`config.mk`:
```
export PLATFORM = ihp-sg13g2
export DESIGN_NAME = led_seq_ctrl
export DESIGN_NICKNAME = d
export VERILOG_FILES = /design/src/rtl/led_pkg.sv /design/src/rtl/led_tick_gen.sv /design/src/rtl/led_seq_ctrl.sv
export SDC_FILE = /design/constraint.sdc
export NUM_CORES = 1
export LEC_CHECK = 0
export ABC_AREA = 1
export BUFFER_PORTS_ARGS = -buffer_cell sg13g2_buf_4
export CAP_MARGIN = 20
export CORE_ASPECT_RATIO = 1.5
export CORE_MARGIN = 20
export CORE_UTILIZATION = 50
export CTS_CLUSTER_SIZE = 7
export DETAILED_ROUTE_END_ITERATION = 8
export PLACE_DENSITY = 0.77
export SETUP_SLACK_MARGIN = 0.1
export SLEW_MARGIN = 20
export SYNTH_ARGS = -nofsm -noshare
export SYNTH_HDL_FRONTEND = slang
export SYNTH_SLANG_ARGS = --single-unit
```
`constraint.sdc`:
```
create_clock -name clk -period 1.2 [get_ports clk]
set_input_delay 0 -clock clk [delete_from_list [all_inputs] [get_ports clk]]
set_output_delay 0 -clock clk [all_outputs]
set_load 0.03 [all_outputs]
```
`src/rtl/led_pkg.sv`:
```
// Shared definitions for the LED sequencer and its pattern ROM: state codes and default widths.
package led_pkg;
    localparam int MEM_ADDR_DEF = 3;
    localparam int DIV_W_DEF    = 24;

    localparam logic [1:0] ST_IDLE   = 2'd0;
    localparam logic [1:0] ST_RUN    = 2'd1;
    localparam logic [1:0] ST_PAUSED = 2'd2;
endpackage

```
`src/rtl/led_tick_gen.sv`:
```
// Step-period prescaler: counts 0..div_q and flags the terminal count.
module led_tick_gen
    import led_pkg::*;
#(
    parameter int DIV_W = DIV_W_DEF
) (
    input  logic             clk,
    input  logic             rst_n,
    input  logic             clear,
    input  logic             hold,
    input  logic             load,
    input  logic [DIV_W-1:0] div,
    output logic             tick
);
    logic [DIV_W-1:0] cnt;
    logic [DIV_W-1:0] div_q;

    assign tick = (cnt == div_q);

    always_ff @(posedge clk or negedge rst_n) begin
        if (!rst_n) begin
            cnt   <= '0;
            div_q <= '0;
        end else begin
            if (load)
                div_q <= div;
            // Counter self-clears on terminal count, so the owner never needs clear for an advance.
            if (clear)
                cnt <= '0;
            else if (!hold)
                cnt <= tick ? '0 : cnt + DIV_W'(1);
        end
    end
endmodule

```
`src/rtl/led_seq_ctrl.sv`:
```
// LED pattern sequencer: walks a ROM address up or down at a programmable rate with pause/step control.
module led_seq_ctrl
    import led_pkg::*;
#(
    parameter int MEM_ADDR = MEM_ADDR_DEF,
    parameter int DIV_W    = DIV_W_DEF
) (
    input  logic                clk,
    input  logic                rst_n,
    input  logic                start,
    input  logic                stop,
    input  logic                pause,
    input  logic                dir,
    input  logic                step,
    input  logic [DIV_W-1:0]    div,
    output logic [MEM_ADDR-1:0] addr,
    output logic                running,
    output logic                wrap
);
    logic [1:0]          state;
    logic                tick;
    logic                counting;
    logic                advance;
    logic                wrap_cond;
    logic [MEM_ADDR-1:0] addr_nxt;

    always_comb begin
        counting  = (state == ST_RUN) && !pause;
        advance   = !stop && !start &&
                    ((counting && tick) || ((state == ST_PAUSED) && pause && step));
        addr_nxt  = dir ? addr - MEM_ADDR'(1) : addr + MEM_ADDR'(1);
        wrap_cond = dir ? (addr == '0) : (addr == '1);
    end

    led_tick_gen #(.DIV_W(DIV_W)) u_tick (
        .clk   (clk),
        .rst_n (rst_n),
        .clear (stop | start),
        .hold  (!counting),
        .load  (start & !stop),
        .div   (div),
        .tick  (tick)
    );

    always_ff @(posedge clk or negedge rst_n) begin
        if (!rst_n) begin
            state <= ST_IDLE;
            addr  <= '0;
            wrap  <= 1'b0;
        end else begin
            wrap <= advance && wrap_cond;
            if (stop) begin
                state <= ST_IDLE;
                addr  <= '0;
            end else if (start) begin
                state <= ST_RUN;
                addr  <= '0;
            end else begin
                if (advance)
                    addr <= addr_nxt;
                // Step is dropped on the resume edge because pause is already low there.
                case (state)
                    ST_RUN:    if (pause)  state <= ST_PAUSED;
                    ST_PAUSED: if (!pause) state <= ST_RUN;
                    default:   state <= ST_IDLE;
                endcase
            end
        end
    end

    assign running = (state == ST_RUN) || (state == ST_PAUSED);
endmodule

```
==> qor.log, run 1 <==
[logic_synthesis] synthesized netlist net count 334
[timing] total count of max-transition violations in the final report 0
[timing] Hold Fails Final Rpt 0
[route] wire length per cell after detailed routing 22.4 um
[finish] post-layout instance area 0.00682 mm2
[route] Starting DRT DRC Count 157
[place] weighted congestion reported at the end of routability-driven placement 0.478
[logic_synthesis] flip-flop and latch count after synthesis 54
[clock_tree] clock tree from TritonCTS done
[logic_synthesis] post-synthesis instance area 0.00503 mm2
[route] Metal4 layer wire length in the routed design 367 um
[route] Metal3 wirelength from detailed routing 3.43 mm
[run_status] run status finished, violations left
[critical_path] category of the most critical setup path reg2reg
[power_and_ir_drop] leakage power figure 220 nW
[power_and_ir_drop] total chip power 0.00375 W
[logic_synthesis] syn_area_per_cell 16.6 um2
[hold_path] path class of the lowest-slack min-delay path in2reg
[finish] Layout area overhead 35.6%
[timing] slew at the pin with the worst max-slew slack 0.240 ns
[floorplanning] inserted tap cell count 0
[route] Via Count 2,439
[timing] maximum frequency from static timing analysis 795 MHz
[timing] post-route minimum period 1.26 ns
[finish] net total in the final layout 471
[critical_path] worst endpoint required time 1.31 ns
[route] Detail Route Antenna Nets 0
[route] WL final 9.87 mm
[run_status] violated checks negative setup slack
[timing] setup violation total in the final timing report 23
[clock_tree] clock transition at the register clock pins on the worst setup and hold paths after CTS 0.05 ns
[timing] final hold slack 0.0307 ns
[floorplanning] overall die area 0.0198 mm2
[clock_tree] root buffer selected by CTS buf_4
[logic_synthesis] Mapped Cells 303
[route] count of TritonRoute iterations in the first routing pass 4
[finish] total of fill cells in the finished design 440
[critical_path] worst-path fanout max 3
[run] max-capacitance violation count 0
[floorplanning] Row Count 31
[route] Metal2 wire length 6.06 mm
[floorplanning] Core Area 0.00956 mm2
[route] vias per inst 5.54
[floorplanning] floorplan die width 122 um
[logic_synthesis] count of distinct cell types in the synthesized netlist 25
[power_and_ir_drop] maximum ir drop on the vdd rail 6.42 mV
[global_routing] vias in the first global route 2,446
[global_routing] total global-route track usage 0.0700
[timing] max-fanout violation count 0
[floorplanning] initial standard-cell utilization of the core 0.526
[critical_path] Data arrival, critical path 1.37 ns
[clock_tree] CTS Buffer Depth 2
[global_routing] remaining global-route overflow 0
[route] DRC Markers 0
[timing] Worst slew margin 0.904
[floorplanning] number of primary I/O pins 36
[finish] final antenna diode count 0
[global_routing] pin count of the biggest net entering global routing 9
[logic_synthesis] Syn. warnings 1
[place] post-detailed-placement cell area 0.00582 mm2
[place] number of port buffers 35
[place] post-DP HPWL 7.14 mm
[clock_tree] clock buffers created by TritonCTS 9
[timing] TNS Setup -0.639 ns
[finish] final non-filler cell total 440
[clock_tree] number of clock sinks 54
[critical_path] category of the worst setup path launch point flop
[logic_synthesis] register area share after synthesis 0.526
[clock_tree] worst-skew pair later-pin latency 0.23 ns
[global_routing] antenna violations before repair 0
[critical_path] sort of element at the end of the critical path flop
[floorplanning] die span in y 163 um
[power_and_ir_drop] areal power density over the cells 550 mW/mm2
[timing] unrepaired setup endpoints after global routing yes
[place] number of placed cells counting well taps 375
[global_routing] global-route wire length before repair 15.4 mm
[clock_tree] count of H-tree levels built during CTS 3
[finish] proportion of layout cells with a drive suffix above 1 0.300
[timing] fin crit share 1.05
[timing] worst clock skew on the final layout 0.00642 ns
[timing] min setup slack post-route -0.0582 ns
-- cell usage after synthesis --
library cell,count,area share
nor2_1,58,0.084
dfrbpq_1,54,0.53
nand2_1,34,0.049
xnor2_1,21,0.061
mux2_1,19,0.069
inv_1,18,0.019
nor3_1,18,0.032
a21oi_1,13,0.023
nand3_1,12,0.022
inv_2,10,0.014
nor2b_1,8,0.014
o21ai_1,6,0.011
nand4_1,4,0.0087
nor2_2,4,0.0087
and3_1,3,0.0076
buf_1,3,0.0043
nand2_2,3,0.0065
nand2b_1,3,0.0054
nor3_2,3,0.0097
nand3b_1,2,0.0051
nor4_1,2,0.0043
xor2_1,2,0.0058
and2_1,1,0.0018
buf_8,1,0.0047
nand2b_2,1,0.0029
-- cell type report --
| class | count | area, um2 | area share |
|---|---|---|---|
| clock buffer | 9 | 131 | 0.0192 |
| inverter | 28 | 176 | 0.0258 |
| sequential | 54 | 2690 | 0.394 |
| clock inverter | 2 | 10.9 | 0.00160 |
| timing repair buffer | 130 | 1500 | 0.220 |
| multi-input combinational | 217 | 2320 | 0.340 |
-- what timing repair did --
item	in CTS	in global routing
endpoints found under the setup margin	26	28
hold buffers	26	0
hold endpoints to repair	29	0
pin swaps	21	11
resized for setup	43	17
setup buffers	19	9
-- path summary, 6_finish.rpt --
kind | cells after the start | start | slack, ns | endpoint
worst max-delay path | 9 | u_tick.cnt[0] | -0.06 | u_tick.cnt[10]
worst min-delay path | 4 | stop | 0.03 | state[0]
worst max register to register | 9 | u_tick.cnt[0] | -0.06 | u_tick.cnt[10]
worst min register to register | 2 | u_tick.div_q[14] | 0.31 | u_tick.div_q[14]
max in group asynchronous | 4 | rst_n | 0.46 | u_tick.cnt[21]
min in group asynchronous | 2 | rst_n | 0.35 | u_tick.div_q[5]
-- critical path, cell delays in order, from the launching register on --
cell	delay (ns)
dfrbpq_2	0.21
nand3_1	0.13
nor2b_2	0.09
nand2_2	0.06
nor2b_2	0.08
nand2_2	0.10
buf_1	0.10
nor4_2	0.19
nor2_2	0.07
nor3_2	0.09
-- routing by layer --
| layer | GRT usage | vias up | part of all wire |
|---|---|---|---|
| Metal5 | 0 | - | 0.00091 |
| Metal4 | 0 | 3 | 0.037 |
| Metal2 | 0.204 | 1078 | 0.61 |
| Metal1 | - | 1308 | - |
| Metal3 | 0.0881 | 50 | 0.35 |
-- where the power goes --
part           internal, W  switching (W)
combinational     0.000251       0.000187
sequential         0.00259      0.0000631
clock             0.000282       0.000378
total              0.00312       0.000628
-- layout by cell type (no fill, tap or decap) --
master / count
buf_1: 56
nor2_1: 51
buf_4: 44
dfrbpq_1: 32
dlygate4sd3_1: 26
nand2_1: 24
dfrbpq_2: 22
xnor2_1: 21
mux2_1: 19
inv_1: 17
nand2_2: 13
inv_2: 13
a21oi_1: 13
nand3_1: 12
nor2_2: 11
nor3_2: 11
nor3_1: 10
buf_2: 10
nor2b_1: 6
o21ai_1: 6
nand4_1: 4
nand2b_1: 3
and3_1: 3
buf_8: 3
nand3b_1: 2
nor2b_2: 2
nor4_2: 2
xor2_1: 2
nand2b_2: 1
and2_1: 1
-- state kept, by name, summed over array words and instances (netlist names) --
register	cells
u_tick.cnt	24
u_tick.div_q	24
addr	3
state	2
wrap	1
-- through the flow --
stage | setup WS [ns] | util
floorplan | 0.115 | -
global placement | -0.0602 | 0.609
detailed placement | -0.0463 | 0.609
CTS | 0.0310 | 0.699
global route | -0.123 | 0.713
finish | -0.0582 | 0.713
-- cells by family (layout without fill, tap and decap cells) --
kind of cell    Yosys count  count (layout)  synth area share
compound gates           19              19            0.0343
xor+xnor                 23              23            0.0664
buf+inv                  32             169            0.0429
flops                    54              54             0.526
mux                      19              19            0.0685
simple gates            156             156             0.262
(Power assumes the default switching activity.)
==> run 2: changes to the inputs <==
--- a/config.mk
+++ b/config.mk
@@ -19,3 +19,4 @@
 export SYNTH_ARGS = -nofsm -noshare
 export SYNTH_HDL_FRONTEND = slang
 export SYNTH_SLANG_ARGS = --single-unit
+export TNS_END_PERCENT = 5
==> qor.log, run 2 (synthesis results as in run 1) <==
[run_status] run status finished, violations left
[run_status] violated checks negative setup slack
[route] DRC Markers 0 [unchanged]
[timing] Hold Fails Final Rpt 0 [unchanged]
[global_routing] antenna violations before repair 0 [unchanged]
[finish] proportion of layout cells with a drive suffix above 1 0.278 [-0.0216]
[place] number of port buffers 35 [unchanged]
[global_routing] total global-route track usage 0.0683 [-0.00167]
[route] vias per inst 5.48 [-1.1%]
[critical_path] flop2flop setup slack -0.01 ns [+0.05 ns]
[critical_path] worst endpoint required time 1.30 ns [about the same]
[route] count of TritonRoute iterations in the first routing pass 4 [unchanged]
[critical_path] Reg2Reg Depth 9 [unchanged]
[timing] maximum frequency from static timing analysis 825 MHz [+3.8%]
[critical_path] category of the worst setup path launch point flop
[timing] slew at the pin with the worst max-slew slack 0.241 ns [+0.000359 ns]
[floorplanning] initial standard-cell utilization of the core 0.526 [unchanged]
[critical_path] worst-path fanout max 4 [+1]
[hold_path] Hold Path End state[0]
[global_routing] vias in the first global route 2,439 [-0.29%]
[clock_tree] clock transition at the register clock pins on the worst setup and hold paths after CTS 0.05 ns [about the same]
[finish] commonest non-fill, non-tap cells in the layout 53 x nor2_1, 49 x buf_1, 44 x buf_4, 30 x dfrbpq_1, 29 x nand2_1
[clock_tree] CTS Buffer Depth 2 [unchanged]
[route] Detail Route Antenna Nets 0 [unchanged]
[route] WL final 9.49 mm [-3.9%]
[critical_path] startpoint of the worst register-to-register path u_tick.cnt[3]
[route] Via Count 2,362 [-3.2%]
[power_and_ir_drop] total chip power 0.00373 W [-0.44%]
[global_routing] remaining global-route overflow 0 [unchanged]
[clock_tree] number of clock sinks 54 [unchanged]
[timing] worst clock skew on the final layout 0.00586 ns [-0.000560 ns]
[clock_tree] clock buffers created by TritonCTS 9 [unchanged]
[finish] Layout area overhead 32.9%
[critical_path] sort of element at the end of the critical path flop
[critical_path] Data arrival, critical path 1.32 ns [-0.05 ns]
[floorplanning] Row Count 31 [unchanged]
[clock_tree] clock tree from TritonCTS done
[finish] net total in the final layout 462 [-1.9%]
[floorplanning] inserted tap cell count 0 [unchanged]
[route] Starting DRT DRC Count 156 [-0.64%]
[timing] min setup slack post-route -0.0124 ns [+0.0458 ns]
[timing] setup violation total in the final timing report 3 [-87%]
[timing] post-route minimum period 1.21 ns [-0.0458 ns]
[power_and_ir_drop] maximum ir drop on the vdd rail 6.27 mV [-2.3%]
[run] max-capacitance violation count 0 [unchanged]
[timing] unrepaired setup endpoints after global routing yes
[hold_path] hold path startpoint stop
[power_and_ir_drop] leakage power figure 226 nW [+2.6%]
[clock_tree] count of H-tree levels built during CTS 3 [unchanged]
[finish] commonest non-fill, non-tap cell in the layout nor2_1
[floorplanning] floorplan die width 122 um [unchanged]
[critical_path] category of the most critical setup path reg2reg
[finish] biggest regs u_tick.cnt: 24 flops, u_tick.div_q: 24 flops, addr: 3 flops
[clock_tree] worst-skew pair later-pin latency 0.23 ns [about the same]
[finish] final antenna diode count 0 [unchanged]
[clock_tree] root buffer selected by CTS buf_4
[timing] final hold slack 0.0359 ns [+0.00516 ns]
[hold_path] hold-critical path depth 4 [unchanged]
[timing] total count of max-transition violations in the final report 0 [unchanged]
[floorplanning] overall die area 0.0198 mm2 [unchanged]
[place] post-DP HPWL 7.14 mm [unchanged]
[critical_path] capture instance of the worst register-to-register path u_tick.cnt[8]
[timing] fin crit share 1.01 [-0.0382]
[route] wire length per cell after detailed routing 22.0 um [-1.9%]
[global_routing] global-route wire length before repair 15.1 mm [-1.9%]
[place] weighted congestion reported at the end of routability-driven placement 0.478 [unchanged]
[floorplanning] number of primary I/O pins 36 [unchanged]
[global_routing] pin count of the biggest net entering global routing 9 [unchanged]
[timing] max-fanout violation count 0 [unchanged]
[power_and_ir_drop] areal power density over the cells 558 mW/mm2 [+1.6%]
[timing] Worst slew margin 0.904 [about the same]
[floorplanning] die span in y 163 um [unchanged]
[hold_path] path class of the lowest-slack min-delay path in2reg
[floorplanning] Core Area 0.00956 mm2 [unchanged]
-- run 2: cell types whose count changed in the layout (fill, tap and decap cells not counted), moves of 2 or more --
cell      delta
nor3_1       +4
dfrbpq_1     -2
buf_1        -7
nand2_2      -5
nand2_1      +5
dfrbpq_2     +2
nor2_1       +2
nor2_2       -2
nor3_2       -4
-- run 2: worst max-delay path: stages, from the launching register on --
cell      delay [ns]
dfrbpq_2        0.21
buf_1           0.09
nor2b_1         0.12
nand2_1         0.09
nor2b_2         0.09
nand2_2         0.10
buf_1           0.10
nor2_2          0.09
a21oi_1         0.09
nor3_1          0.10
-- run 2: report_power, final --
part | switching (W) | total [W] | internal, W
logic | 0.000180 | 0.000428 | 0.000248
registers | 0.0000631 | 0.00265 | 0.00259
clock network | 0.000370 | 0.000652 | 0.000282
-- run 2: timing repair --
item,CTS,global route
endpoints found under the hold margin,29,0
endpoints found under the setup margin,26,28
setup buffers,16,3
hold buffers,26,0
gates cloned,0,0
pin swaps,18,6
gates resized for setup,34,13
-- run 2: worst max-delay path by stage --
stage / start / to / slack (ns) / depth (start not counted)
3_5_place_dp: u_tick.cnt[1] / u_tick.cnt[8] / -0.05 / 8
4_1_cts: u_tick.div_q[21] / u_tick.cnt[9] / 0.03 / 9
2_1_floorplan: u_tick.cnt[1] / u_tick.cnt[8] / 0.11 / 7
5_1_grt: u_tick.cnt[0] / u_tick.cnt[9] / -0.1 / 8
6_report: u_tick.cnt[3] / u_tick.cnt[8] / -0.01 / 9
3_3_place_gp: u_tick.cnt[1] / u_tick.cnt[8] / -0.06 / 8
-- run 2: cell type report --
class | count | area (um2)
Clock inverter | 2 | 10.9
Multi-Input combinational cell | 217 | 2260
Inverter | 28 | 176
Clock buffer | 9 | 131
Timing Repair Buffer | 121 | 1420
Sequential cell | 54 | 2690
Fill cell | 452 | 2880
-- run 2: per-stage QoR --
step	util	area, um2	std cells	setup slack (ns)	TNS (ns)
final	0.699	6680	431	-0.0124	-0.0242
after floorplan	-	5030	303	0.115	0
after CTS	0.692	6620	428	0.0307	0
after global routing	0.699	6680	431	-0.0967	-2.04
after detailed placement	0.609	5820	375	-0.0463	-0.142
after global placement	0.609	5820	375	-0.0602	-0.159
-- run 2: layer usage --
layer / global-route usage / share of wire / routed length, um / vias up
Metal1: - / - / - / 1288
Metal2: 0.197 / 0.62 / 5880 / 1027
Metal3: 0.0881 / 0.35 / 3310 / 47
Metal4: 0 / 0.030 / 287 / 0
Metal5: 0 / 0 / 0 / -
